`src/rtl/mmio_timer_gpio_if.sv`:
```
`default_nettype none
// ============================================================================
// Module   : mmio_timer_gpio_if
// Brief    : Core data-memory bus (read/write strobes, address, data, hit).
// Revision : 1.0 - initial release
// ============================================================================
interface mmio_timer_gpio_if #(
    parameter int RAM_DATA = 32,
    parameter int RAM_ADD  = 10
);
    logic                read;
    logic                write;
    logic [RAM_ADD-1:0]  address;
    logic [RAM_DATA-1:0] data_in;
    logic [RAM_DATA-1:0] data_out;
    logic                hit;

    modport master (
        output read, write, address, data_in,
        input  data_out, hit
    );

    modport slave (
        input  read, write, address, data_in,
        output data_out, hit
    );
endinterface
`default_nettype wire

```
`src/rtl/mmio_timer_gpio.sv`:
```
`default_nettype none
// ============================================================================
// Module   : mmio_timer_gpio
// Brief    : 16-word MMIO window with prescaled compare timer, GPIO out/in.
// Revision : 1.0 - initial release
// ============================================================================
module mmio_timer_gpio #(
    parameter int                 RAM_DATA  = 32,
    parameter int                 RAM_ADD   = 10,
    parameter logic [RAM_ADD-1:0] BASE_ADDR = 10'h3F0,
    parameter int                 GPIO_W    = 8
) (
    input  wire logic              clk,
    input  wire logic              reset_n,
    mmio_timer_gpio_if.slave       bus,
    output logic                   irq,
    output logic [GPIO_W-1:0]      gpio_out,
    input  wire logic [GPIO_W-1:0] gpio_in
);
    localparam logic [3:0] c_OFF_CTRL     = 4'd0;
    localparam logic [3:0] c_OFF_COUNT    = 4'd1;
    localparam logic [3:0] c_OFF_COMPARE  = 4'd2;
    localparam logic [3:0] c_OFF_STATUS   = 4'd3;
    localparam logic [3:0] c_OFF_PRESCALE = 4'd4;
    localparam logic [3:0] c_OFF_GPIO_OUT = 4'd5;
    localparam logic [3:0] c_OFF_GPIO_IN  = 4'd6;

    logic [2:0]          r_ctrl;      // {IRQ_EN, AUTO_RELOAD, EN}
    logic [31:0]         r_count;
    logic [31:0]         r_compare;
    logic                r_match;
    logic [15:0]         r_prescale;
    logic [15:0]         r_pre_cnt;
    logic [GPIO_W-1:0]   r_gpio_out;
    logic [GPIO_W-1:0]   r_sync1;
    logic [GPIO_W-1:0]   r_sync2;

    logic                w_sel;
    logic [3:0]          w_off;
    logic                w_wr;
    logic                w_tick;
    logic                w_match_evt;
    logic [RAM_DATA-1:0] w_rdata;

    assign w_sel = (bus.address[RAM_ADD-1:4] == BASE_ADDR[RAM_ADD-1:4]);
    assign w_off = bus.address[3:0];
    assign w_wr  = bus.write & w_sel;

    assign w_tick = r_ctrl[0] & (r_pre_cnt == r_prescale);
    // A COUNT write in the tick cycle suppresses the compare entirely.
    assign w_match_evt = w_tick & ~(w_wr && w_off == c_OFF_COUNT) & (r_count == r_compare);

    always_ff @(posedge clk) begin
        if (!reset_n) begin
            r_pre_cnt <= 16'd0;
        end else if (w_wr && (w_off == c_OFF_CTRL || w_off == c_OFF_PRESCALE)) begin
            r_pre_cnt <= 16'd0;
        end else if (r_ctrl[0]) begin
            r_pre_cnt <= w_tick ? 16'd0 : r_pre_cnt + 16'd1;
        end
    end

    always_ff @(posedge clk) begin
        if (!reset_n) begin
            r_count <= 32'd0;
        end else if (w_wr && w_off == c_OFF_COUNT) begin
            r_count <= bus.data_in;
        end else if (w_tick) begin
            r_count <= (w_match_evt && r_ctrl[1]) ? 32'd0 : r_count + 32'd1;
        end
    end

    always_ff @(posedge clk) begin
        if (!reset_n) begin
            r_match <= 1'b0;
        end else if (w_match_evt) begin
            r_match <= 1'b1;
        end else if (w_wr && w_off == c_OFF_STATUS && bus.data_in[0]) begin
            r_match <= 1'b0;
        end
    end

    always_ff @(posedge clk) begin
        if (!reset_n) begin
            r_ctrl     <= 3'd0;
            r_compare  <= 32'hFFFF_FFFF;
            r_prescale <= 16'd0;
            r_gpio_out <= '0;
        end else if (w_wr) begin
            case (w_off)
                c_OFF_CTRL:     r_ctrl     <= bus.data_in[2:0];
                c_OFF_COMPARE:  r_compare  <= bus.data_in;
                c_OFF_PRESCALE: r_prescale <= bus.data_in[15:0];
                c_OFF_GPIO_OUT: r_gpio_out <= bus.data_in[GPIO_W-1:0];
                default:        ;
            endcase
        end
    end

    always_ff @(posedge clk) begin
        if (!reset_n) begin
            r_sync1 <= '0;
            r_sync2 <= '0;
        end else begin
            r_sync1 <= gpio_in;
            r_sync2 <= r_sync1;
        end
    end

    always_comb begin
        w_rdata = '0;
        if (bus.read && w_sel) begin
            case (w_off)
                c_OFF_CTRL:     w_rdata = RAM_DATA'(r_ctrl);
                c_OFF_COUNT:    w_rdata = r_count;
                c_OFF_COMPARE:  w_rdata = r_compare;
                c_OFF_STATUS:   w_rdata = RAM_DATA'(r_match);
                c_OFF_PRESCALE: w_rdata = RAM_DATA'(r_prescale);
                c_OFF_GPIO_OUT: w_rdata = RAM_DATA'(r_gpio_out);
                c_OFF_GPIO_IN:  w_rdata = RAM_DATA'(r_sync2);
                default:        w_rdata = '0;
            endcase
        end
    end

    assign bus.data_out = w_rdata;
    assign bus.hit      = w_sel & (bus.read | bus.write);
    assign irq          = r_match & r_ctrl[2];
    assign gpio_out     = r_gpio_out;
endmodule
`default_nettype wire

```
`src/flat_wrapper.sv`:
```
// flat-port wrapper written by rule: the top's interface ports become plain ports
module mmio_timer_gpio_flat 
#(
    parameter int                 RAM_DATA  = 32,
    parameter int                 RAM_ADD   = 10,
    parameter logic [RAM_ADD-1:0] BASE_ADDR = 10'h3F0,
    parameter int                 GPIO_W    = 8
)
  (clk, reset_n, irq, gpio_out, gpio_in, bus_read, bus_write, bus_address, bus_data_in, bus_data_out, bus_hit);
  mmio_timer_gpio_if #(.RAM_DATA(RAM_DATA), .RAM_ADD(RAM_ADD)) bus_i ();
  input  wire logic clk;
  input  wire logic reset_n;
  output logic irq;
  output logic [GPIO_W-1:0] gpio_out;
  input  wire logic [GPIO_W-1:0] gpio_in;
  input wire logic [$bits(bus_i.read)-1:0] bus_read;
  input wire logic [$bits(bus_i.write)-1:0] bus_write;
  input wire logic [$bits(bus_i.address)-1:0] bus_address;
  input wire logic [$bits(bus_i.data_in)-1:0] bus_data_in;
  output wire logic [$bits(bus_i.data_out)-1:0] bus_data_out;
  output wire logic [$bits(bus_i.hit)-1:0] bus_hit;
  assign bus_i.read = bus_read;
  assign bus_i.write = bus_write;
  assign bus_i.address = bus_address;
  assign bus_i.data_in = bus_data_in;
  assign bus_data_out = bus_i.data_out;
  assign bus_hit = bus_i.hit;
  mmio_timer_gpio #(.RAM_DATA(RAM_DATA), .RAM_ADD(RAM_ADD), .BASE_ADDR(BASE_ADDR), .GPIO_W(GPIO_W)) u_core (.clk(clk), .reset_n(reset_n), .bus(bus_i), .irq(irq), .gpio_out(gpio_out), .gpio_in(gpio_in));
endmodule
```
`config.mk`:
```
export PLATFORM = asap7
export DESIGN_NAME = mmio_timer_gpio_flat
export DESIGN_NICKNAME = d
export VERILOG_FILES = /design/src/rtl/mmio_timer_gpio_if.sv /design/src/rtl/mmio_timer_gpio.sv /design/src/flat_wrapper.sv
export SDC_FILE = /design/constraint.sdc
export NUM_CORES = 1
export LEC_CHECK = 0
export BUFFER_PORTS_ARGS = -buffer_cell BUFx2_ASAP7_75t_R
export CORE_UTILIZATION = 59
export CORNER = BC
export CTS_CLUSTER_SIZE = 10
export DETAILED_ROUTE_END_ITERATION = 16
export PLACE_DENSITY = 0.92
export SETUP_SLACK_MARGIN = 15.0
export SYNTH_ARGS = -nofsm -noshare
export SYNTH_HDL_FRONTEND = slang
export SYNTH_SLANG_ARGS = --single-unit
export TNS_END_PERCENT = 30
```
`constraint.sdc`:
```
# times in ps, capacitances in fF
create_clock -name clk -period 350 [get_ports clk]
set_input_delay 17.5 -clock clk [delete_from_list [all_inputs] [get_ports clk]]
set_output_delay 17.5 -clock clk [all_outputs]
set_load 0.5 [all_outputs]
```
# After elaboration in Yosys (flattened, before gate mapping)
# Cells that the tools add are included.
[word_totals] reg_bits=124
[op_classes] n_reduce_logical=15 addsub=2 muxes=8 eq_ne=9 bitwise=9
[op_table] op="$pmux W32 S7" n=1
[op_table] op="$mux W32" n=4
[op_table] op="$add A32 B1 Y32 const B" n=1
[op_table] op="$eq A32 B32 Y1" n=1
[op_table] op="$add A16 B1 Y16 const B" n=1
[op_table] op="$eq A16 B16 Y1" n=1
[op_table] op="$mux W16" n=1
[op_table] op="$eq A4 B3 Y1 const B" n=3
[op_table] op="$eq A4 B2 Y1 const B" n=2
[op_table] op="$reduce_and A2 Y1" n=4
[op_table] op="$and A1 B1 Y1" n=6
[op_table] op="$eq A6 B6 Y1 const B" n=1
[op_table] op="$logic_and A1 B1 Y1" n=6
[op_table] op="$eq A4 B1 Y1 const B" n=1
[op_table] op="$logic_not A4 Y1" n=1
[op_table] op="$reduce_bool A2 Y1" n=2
[op_table] op="$mux W1" n=2
[op_table] op="$not A1 Y1" n=2
[op_table] op="$reduce_or A2 Y1" n=1
[op_table] op="$logic_or A1 B1 Y1" n=1
[op_table] op="$or A1 B1 Y1" n=1

# Depth between registers and ports, before layout
# Gate-level depths: netlist (run 1).
[logic_depth] word_depth=10 ltp_mapped=9

# Least setup slack after synthesis (run 1)
# Ideal clock, no wire load.
[synth_timing] path_type="register to register" start="register u_core.r_pre_cnt[0]" end="register u_core.r_pre_cnt[15]" period_less_slack_ps=267.6 arrival_ps=252.6 setup_ps=14.9 n_path_buf=0 required_ps=335.1 setup_slack_ps=82.4 path_stages_with_launch=7 path_cell_list="DFFHQNx1 -> OR5x1 -> OR5x1 -> OR5x1 -> OR4x1 -> XOR2x2 -> AND2x4"
[synth_via] elab_chain_cells=3 elab_cells_between_ends=4
[synth_rtl] item="start, declared" line="mmio_timer_gpio.sv:33" source="logic [15:0] r_pre_cnt;"
[synth_rtl] item="start signal, assigned" line="mmio_timer_gpio.sv:59" source="r_pre_cnt <= w_tick ? 16'd0 : r_pre_cnt + 16'd1;"
[synth_rtl] item="branches (longest 2 deep; another with $add A16 B1 Y16)"
[synth_rtl] item="$mux W16 *" line="mmio_timer_gpio.sv:59"
# Every way passes the cells marked *.
# A chain may end at the register's enable or synchronous reset.

# Worst setup path in the final report (run 1)
[layout_timing] start="register u_core.r_ctrl[0]" end="register u_core.r_pre_cnt[15]"
[layout_via] elab_chain_cells=2
[layout_rtl] item="start, declared" line="mmio_timer_gpio.sv:28" source="logic [2:0] r_ctrl;"
[layout_rtl] item="start signal, assigned" line="mmio_timer_gpio.sv:91" source="c_OFF_CTRL: r_ctrl <= bus.data_in[2:0];"
[layout_rtl] item="$and A1 B1 Y1" line="mmio_timer_gpio.sv:49" source="assign w_tick = r_ctrl[0] & (r_pre_cnt == r_prescale);"
[layout_rtl] item="$mux W16" line="mmio_timer_gpio.sv:59"
# Parallel ways exist; a longest one is shown, timed or not.

==> results of run 1 <==
worst paths after layout:
| path | end | from | cells after the start | slack (ps) |
|---|---|---|---|---|
| max | u_core.r_pre_cnt[15] | u_core.r_ctrl[0] | 6 | 66 |
| min reg2reg | u_core.r_sync2[1] | u_core.r_sync1[1] | 2 | 41 |
| max reg2reg | u_core.r_pre_cnt[15] | u_core.r_ctrl[0] | 6 | 66 |
| min | u_core.r_count[0] | bus_data_in[0] | 4 | 2 |
tightest hold or removal path, delay by kind of cell:
family,cells,cell delay (ps)
AOI/OAI and AO/OA,1,16
buffers and inverters,2,26
and+or+nand+nor,1,16
synth_stat cells (2+ instances only):
master / count
AND3x1: 39
XOR2x2: 37
OA22x2: 24
AOI22x1: 3
NOR2x1: 81
AO21x1: 34
AOI21x1: 9
OR3x1: 22
NAND3x1: 2
OR5x1: 6
OAI21x1: 11
AND5x1: 5
AO22x1: 29
AND2x2: 39
OR2x2: 18
OA31x2: 18
OA222x2: 18
INVx1: 52
OA211x2: 31
XNOR2x2: 11
OR4x1: 27
AND4x1: 27
DFFHQNx1: 124
NAND2x1: 72
OA21x2: 16
BUFx2: 65
timing repair:
| item | CTS | global route |
|---|---|---|
| hold buffers | 100 | 4 |
| endpoints found under the hold margin | 100 | 4 |
| endpoints found under the setup margin | 0 | 0 |
power breakdown:
group          total (W)  internal, W  switching, W
logic          0.0000893    0.0000472     0.0000421
clock network   0.000695     0.000417      0.000277
registers       0.000544     0.000539    0.00000454
flip-flops by register name (all words and copies together) (netlist names), 3 cells and up:
name and count:
u_core.r_ctrl 3, u_core.r_compare 32, u_core.gpio_out 8, u_core.r_sync2 8
u_core.r_sync1 8, u_core.r_count 32, u_core.r_prescale 16, u_core.r_pre_cnt 16
per-stage QoR:
step	hold WS, ps	worst slack, ps	total power (W)
6_report	1.84	66.2	0.00133
3_3_place_gp	31.4	72.5	0.000622
3_5_place_dp	31.4	69.1	0.000622
5_1_grt	0.124	62.3	0.00135
2_1_floorplan	19.7	82.4	0.000600
4_1_cts	0.158	71.1	0.00132
area by class of cell:
class | count | area, µm² | share of cell area [%]
clock buffers | 22 | 4.87 | 3.80
inverters | 52 | 2.27 | 1.78
repair buffers | 208 | 15.5 | 12.1
flip-flops and latches | 124 | 36.2 | 28.2
clock inverters | 10 | 1.68 | 1.31
multi-input cells | 584 | 64.8 | 50.6
well taps | 98 | 2.86 | 2.23
routing by layer:
layer  track usage [%]  routed length [µm]  vias up  share of wire [%]
M7                   0                   0        -                  0
M2                30.2                 865     4733                 32
M4                4.04                 386      131                 14
M5                4.64                 110        2                4.0
M1                   -                   -     3259                  -
M3                27.8                1360      831                 50
M6                   0                   2        0              0.073
cell families (layout without fill, tap and decap cells):
group	Yosys count	in the layout	synth area share [%]
buffers and inverters	119	292	6.70
xor gates and xnor gates	48	48	7.12
DFF	124	124	33.4
AOI/OAI and AO/OA	196	196	24.0
and+or+nand+nor	340	340	28.8
==> impl_metrics.toml, run 1 <==
[placed_design]
placed_area_um2 = 114
place_congestion = 0.558
numPortBuffers = 95
dpl.hpwl_mm = 1.63
dp.cells = 962

[clock_network]
clk_path_buf_depth = 2
post_cts_resized = 0
postCtsSetupBuffers = 0
cts_sinks = 124
htree_levels = 4
cts_tree = "done"
clk-insertion-delay-late_ps = 64
clkSlewWorstSetupHoldPaths_ps = 13
cts_root_buf = "BUFx4"
cts_inserted_buffers = 17

[cells_and_area]
diodes = 0
drive_gt1_share_pct = 45.5
layout_common_cells = "BUFx2 (200), DFFHQNx1 (124), NOR2x1 (81)"
nets = 1041
n_fill_cell = 733
final_cell_area_um2 = 128
mostFrequentLayoutCell = "BUFx2"
instances_no_fill = 1098
fin_util_pct = 71.7
syn2layout_area_growth_pct = 18.4

[run_status]
outcome = "finished clean"

[critical_path]
crit_chain = "OR5x1 -> OR5x1 -> OR5x1 -> OR4x1 -> XOR2x2 -> AND2x4"
crit_slowest_cell = "DFFHQNx1"
worstPathArrival_ps = 339
start_kind = "register"
cp_top_family = "simple AND/OR/NAND/NOR gates"
cpPeakStageDelay_ps = 56
crit_buf_inv = 0
crit_path_max_fanout = 7
critical_path_class = "reg2reg"
worstSetupEndpointType = "register"
crit_required_ps = 405
cp_common_cell = "OR5x1"

[floorplan]
dieArea_um2 = 241
initial_utilization_pct = 60.6
top_level_ports = 96
die_w_um = 15.5
core_area_um2 = 179
rows = 49
die_y_um = 15.5

[pwr]
power_density_mw_per_mm2 = 10400
power.leakage_nw = 83.8
irDropWorstVdd_mv = 3.74

[timing]
finalMaxSlewViolations = 0
setup_tns_ps = 0
relSlewSlack_pct = 35.6
setup_viol = 0
finalCritPeriodShare_pct = 81.1
rsz0062_at_grt = "no"
worst_clock_skew_ps = 4.74
clock.fmax_ghz = 3.52
min_period_ps = 284
hold_viol = 0
tightest_slew_ps = 206

[yosys]
ys_seq_elements = 124
synth_top_area_cell = "DFFHQNx1"
ys_seq_area_share_pct = 33.4
synth_area_leaders = "DFFHQNx1 (33%), NOR2x1 (6.6%), NAND2x1 (5.8%)"
synth_nets = 881
async_flop_share_pct = 0
synth_top_area_share_pct = 33.4
yosys_warnings = 1
ys_types = 33
ys.flop_type = "DFFHQNx1"
netlist_instances = 827
synthesis.area_um2 = 108
syn-mean-instance-area_um2 = 0.131

[drt]
post_drt_via_cell_ratio = 8.16
antenna_left = 0
drtIter0Drc = 237
drc = 0
wl_per_cell_um = 2.49
totalWireLength_mm = 2.73
vias = 8956
drtPass1Iterations = 4

[global_route]
grt-ovfl-total = 0
grt_pass1_wl_mm = 4.24
grt_start_max_net_pins = 109
track_usage_pct = 13.7
grt_pass1_vias = 8175

[job]
max-cap-violations = 0

[hold_path]
hp-class = "in2reg"
Power figures use the tool's default switching activity.
==> run 2: changes to the inputs <==
- ABC_AREA: not set -> 1
- CORE_UTILIZATION: 59 -> 60
- PLACE_DENSITY: 0.92 -> 0.93
- clock period: 350 -> 290 ps (I/O delays scaled with it)
==> run 2 against run 1 <==
Combinational power increased by 27%. Clock power increased by 12%. Final cell count increased by 15%. Clock-buffer cell count decreased by 3. Non-clock buffer count increased by 43. Wire length increased by 1.3%. Maximum frequency increased by 5.0%. Worst setup slack got worse by 46 ps. Register-to-register slack got worse by 46 ps. Clock skew increased by 1.2 ps. Sequential share of layout area decreased by 1.9 points. Largest power group unchanged.
==> impl_metrics.toml, run 2 <==
[global_route]
grt_pass1_wl_mm = 4.36
grt_start_max_net_pins = 74
grt-ovfl-total = 0
track_usage_pct = 13.7
grt_pass1_vias = 8844

[timing]
relSlewSlack_pct = 1.39
whs_ps = 1.13
hold_viol = 0
setup_viol = 0
setup_tns_ps = 0
tightest_slew_ps = 316
rsz0062_at_grt = "no"
worst_clock_skew_ps = 5.96
clock.fmax_ghz = 3.70
min_period_ps = 270
finalMaxSlewViolations = 0
finalCritPeriodShare_pct = 93.2

[floorplan]
top_level_ports = 96
die_y_um = 15.8
die_w_um = 15.8
initial_utilization_pct = 61.4
rows = 50
dieArea_um2 = 249
core_area_um2 = 185

[run_status]
outcome = "finished clean"

[critical_path]
worstSetupEndpointType = "register"
worstPathArrival_ps = 319
crit_path_max_fanout = 16
rr_endpoint = "u_core.r_count[3]"
crit_required_ps = 338
critical_path_class = "reg2reg"
start_kind = "register"
rrSetupSlack_ps = 20
reg2reg_depth = 11
r2r-start = "u_core.r_pre_cnt[11]"

[pwr]
irDropWorstVdd_mv = 5.20
clkPwrFrac_pct = 50.4
power.leakage_nw = 93.2
p_sw_w = 0.000398
power_density_mw_per_mm2 = 11200
p_total_w = 0.00154
p_comb_share_pct = 7.4
intPower_w = 0.00114
seqPwrFrac_pct = 42.2
sw_frac_of_total_pct = 25.9

[clock_network]
htree_levels = 4
clk-insertion-delay-late_ps = 65
cts_tree = "done"
clkSlewWorstSetupHoldPaths_ps = 13
clk_path_buf_depth = 2
cts_sinks = 124
postCtsSetupBuffers = 0
cts_inserted_buffers = 17
cts_root_buf = "BUFx4"

[cells_and_area]
diodes = 0
nets = 1201
drive_gt1_share_pct = 39.3
mostFrequentLayoutCell = "BUFx2"
syn2layout_area_growth_pct = 20.7
layout_common_cells = "BUFx2 (235), INVx1 (135), DFFHQNx1 (121)"
largestRegisters = "u_core.r_compare (32), u_core.r_count (32)"

[yosys]
ys_seq_area_share_pct = 31.8
synth_top_cells_by_count = "INVx1 (136), DFFHQNx1 (124), NAND2x1 (104)"
netlist_instances = 925
synth_top_area_share_pct = 31.8
synth_most_common_cell = "INVx1"
synthesis.area_um2 = 114
synth_top_area_cell = "DFFHQNx1"
async_flop_share_pct = 0
ys.flop_type = "DFFHQNx1"
syn-mean-instance-area_um2 = 0.123
ys_types = 41
synth_area_leaders = "DFFHQNx1 (32%), NAND2x1 (8.0%), XOR2x2 (7.9%)"
yosys_warnings = 1
ys_seq_elements = 124
synth_nets = 979

[hold_path]
whs_endpoint = "u_core.r_prescale[6]"
hold_depth = 5
hp-class = "in2reg"
min-delay-start = "bus_data_in[6]"

[drt]
post_drt_via_cell_ratio = 7.37
wl_per_cell_um = 2.19
drc = 0
vias = 9287
totalWireLength_mm = 2.77
drtPass1Iterations = 4
drtIter0Drc = 185
antenna_left = 0

[placed_design]
place_congestion = 0.561
dpl.hpwl_mm = 1.65
numPortBuffers = 95

[job]
max-cap-violations = 0
-- run 2: cell types whose count changed after synthesis, sizes merged, moves of 15 or more --
cell / change
XOR2: +19
OR3: -20
AOI21: +37
OR2: -15
OR4: -19
OA222: -18
OA31: -18
INV: +86
AND4: -23
NAND2: +36
BUF: -19
AO21: +52
AOI22: +29
OA22: -24
-- run 2: timing repair --
action,in CTS,in global routing
setup endpoints to repair,0,9
hold buffers,137,3
resized for setup,0,3
hold endpoints to repair,100,4
-- run 2: worst max-delay path by stage --
stage	end	slack [ps]	startpoint	cells after the start
floorplan	u_core.r_count[24]	69	u_core.r_count[0]	10
global placement	u_core.r_pre_cnt[10]	50	u_core.r_pre_cnt[8]	10
detailed placement	u_core.r_pre_cnt[10]	46	u_core.r_pre_cnt[9]	10
CTS	u_core.r_count[0]	26	u_core.r_pre_cnt[8]	11
global route	u_core.r_count[5]	16	u_core.r_pre_cnt[13]	11
finish	u_core.r_count[3]	20	u_core.r_pre_cnt[11]	11
-- run 2: cells by family (layout without fill, tap and decap cells) --
group / Yosys count / after routing / synth area share (%)
simple gates: 294 / 294 / 23.8
compound gates: 249 / 249 / 24.6
buf+inv: 186 / 421 / 9.65
flops: 124 / 124 / 31.8
xor+xnor: 72 / 72 / 10.2
-- run 2: cell type report --
type	instances	area, µm²
clock inverters	13	2.68
fillers	655	47.9
inverters	138	6.12
flip-flops and latches	124	36.2
repair buffers	251	18.7
multi-input cells	615	66.6
well taps	100	2.92
clock buffers	19	4.04
-- run 2: worst max-delay path, stage by stage (launching register included) --
cell	delay (ps)
DFFHQNx1	50
XNOR2x2	31
NAND2x1	10
NOR2x1	12
NAND2x2	13
NOR2x2	13
AND2x4	22
NOR2x2	23
BUFx6f	28
AOI22x1	10
BUFx2	20
AOI21x1	9
-- run 2: power groups by stage --
| stage | sequential [W] | clock, W | combinational (W) |
|---|---|---|---|
| 2_1_floorplan | 0.000670 | 0 | 0.0000471 |
| 3_3_place_gp | 0.000670 | 0 | 0.0000757 |
| 3_5_place_dp | 0.000670 | 0 | 0.0000762 |
| 4_1_cts | 0.000650 | 0.000769 | 0.000107 |
| 5_1_grt | 0.000649 | 0.000795 | 0.000115 |
| 6_report | 0.000649 | 0.000776 | 0.000113 |
-- run 2: metal layers --
layer	share of wire, %	global-route usage, %	up-vias	wire [µm]
M4	14	3.80	133	374
M5	3.7	3.70	10	102
M1	-	-	3476	-
M7	0	0	-	0
M2	31	28.4	4798	853
M6	0.072	0	2	2
M3	52	30.0	868	1430
-- run 2: stage by stage --
step	utilization (%)	cells	cell area (µm²)	setup WS [ps]
floorplan	-	925	114	69.2
global placement	65.0	1088	120	50.5
detailed placement	65.0	1088	120	46.4
CTS	74.0	1257	137	25.9
global route	74.1	1260	137	15.7
finish	74.1	1260	137	19.7
==> run 3: changes to the inputs <==
- ABC_AREA: 1 -> not set
- CORE_UTILIZATION: 60 -> 59
- PLACE_DENSITY: 0.93 -> 0.92
==> run 3 against run 2 <==
Sequential power increased by 0.9%. Final cell count decreased by 9.4%. Largest cell class unchanged. Critical path depth decreased by 5. Sequential share of layout area increased by 1.1 points. First-iteration DRC count increased by 32%.
==> impl_metrics.toml, run 3 (synthesis gave the netlist of run 1 again) <==
[drt]
antenna_left = 0
vias = 9153
totalWireLength_mm = 2.83
drc = 0
wl_per_cell_um = 2.48
drtPass1Iterations = 4
drtIter0Drc = 244
post_drt_via_cell_ratio = 8.01

[global_route]
grt_pass1_vias = 8443
grt_pass1_wl_mm = 4.35
grt_start_max_net_pins = 54
track_usage_pct = 14.0
grt-ovfl-total = 0

[critical_path]
rrSetupSlack_ps = 25
r2r-start = "u_core.r_pre_cnt[2]"
rr_endpoint = "u_core.r_pre_cnt[15]"
crit_required_ps = 344
worstSetupEndpointType = "register"
worstPathArrival_ps = 318
critical_path_class = "reg2reg"
crit_end = "u_core.r_pre_cnt[15]"
startpoint = "u_core.r_pre_cnt[2]"
crit_path_max_fanout = 5
reg2reg_depth = 6
start_kind = "register"

[timing]
setup_viol = 0
whs_ps = 0.961
tightest_slew_ps = 120
relSlewSlack_pct = 62.5
clock.fmax_ghz = 3.78
min_period_ps = 265
worst_clock_skew_ps = 4.41
setup_tns_ps = 0
fin_ws_ps = 25.4
hold_viol = 0
rsz0062_at_grt = "no"
finalCritPeriodShare_pct = 91.2
finalMaxSlewViolations = 0

[cells_and_area]
multi_input_area_um2 = 64.8
syn2layout_area_growth_pct = 21.7
ff_latch_area_um2 = 36.2
fin_util_pct = 73.7
layout_common_cells = "BUFx2 (221), DFFHQNx1 (124), NOR2x1 (81)"
diodes = 0
mostFrequentLayoutCell = "BUFx2"
drive_gt1_share_pct = 47.8
nets = 1085
n_fill_cell = 681
largestRegisters = "u_core.r_compare (32), u_core.r_count (32)"
final_cell_area_um2 = 132

[run_status]
outcome = "finished clean"

[floorplan]
die_w_um = 15.5
initial_utilization_pct = 60.6
top_level_ports = 96
die_y_um = 15.5
rows = 49
core_area_um2 = 179
dieArea_um2 = 241

[placed_design]
placed_area_um2 = 116
dpl.hpwl_mm = 1.71
numPortBuffers = 95
place_congestion = 0.565
post-place-ws_ps = 26.1

[pwr]
sw_frac_of_total_pct = 22.4
power.leakage_nw = 89.3
p_comb_share_pct = 6.9
power_density_mw_per_mm2 = 12400
clkPwrFrac_pct = 53.0
irDropWorstVdd_mv = 4.75
p_sw_w = 0.000366
seqPwrFrac_pct = 40.1
intPower_w = 0.00127

[job]
max-cap-violations = 0

[clock_network]
post_cts_resized = 0
htree_levels = 4
cts_tree = "done"
clkSlewWorstSetupHoldPaths_ps = 13
cts_sinks = 124
clk_path_buf_depth = 2
cts_root_buf = "BUFx4"
postCtsSetupBuffers = 0
clk-insertion-delay-late_ps = 63
hold_buffers = 124
cts_inserted_buffers = 17

[hold_path]
hp-class = "in2reg"
==> run 3: cell count changes in the layout (fill, tap and decap cells not counted), moves of 24 or more <==
cell / delta
INVx1: -83
OA22x2: +24
AOI21x1: -37
AO21x1: -52
AOI22x1: -29
NAND2x1: -32
==> run 3: final cells by class <==
cell class,count,share of cell area (%)
multi-input combinational,584,49.2
sequential,124,27.5
timing repair buffer,252,14.6
clock buffer,24,4.18
tap,98,2.17
inverter,52,1.73
clock inverter,8,0.698
==> run 3: worst min path at each step <==
stage	startpoint	endpoint	slack, ps	cells after the start
2_1_floorplan	gpio_in[0]	u_core.r_sync1[0]	17	1
3_3_place_gp	gpio_in[4]	u_core.r_sync1[4]	28	2
3_5_place_dp	gpio_in[1]	u_core.r_sync1[1]	28	2
4_1_cts	bus_data_in[27]	u_core.r_compare[27]	0.1	6
5_1_grt	bus_data_in[5]	u_core.r_count[5]	0.2	4
6_report	bus_data_in[27]	u_core.r_compare[27]	1	6
==> run 3: power groups by stage <==
| stage | clock network (W) | logic (W) | registers, W |
|---|---|---|---|
| 3_3_place_gp | 0 | 0.0000768 | 0.000676 |
| 6_report | 0.000867 | 0.000113 | 0.000655 |
| 3_5_place_dp | 0 | 0.0000770 | 0.000676 |
| 2_1_floorplan | 0 | 0.0000493 | 0.000675 |
| 5_1_grt | 0.000884 | 0.000116 | 0.000655 |
| 4_1_cts | 0.000859 | 0.000109 | 0.000656 |
==> run 3: routing by layer <==
| metal | global-route usage [%] | vias up | wire (µm) |
|---|---|---|---|
| M6 | 0 | 0 | 0 |
| M5 | 5.17 | 0 | 138 |
| M1 | - | 3347 | - |
| M3 | 28.3 | 873 | 1410 |
| M7 | 0 | - | 0 |
| M4 | 4.38 | 135 | 413 |
| M2 | 30.4 | 4798 | 866 |
==> run 3: worst max-delay path, cell delays in order, from the launching register on <==
cell and delay (ps):
DFFHQNx1 48, OR5x1 47, OR5x1 39, OR5x1 46, OR4x1 34, XOR2x2 28
AND2x4 14
==> run 3: through the flow <==
step	power, W	std cells
5_1_grt	0.00166	1142
3_3_place_gp	0.000752	984
3_5_place_dp	0.000753	984
4_1_cts	0.00162	1140
6_report	0.00164	1142
2_1_floorplan	0.000725	827
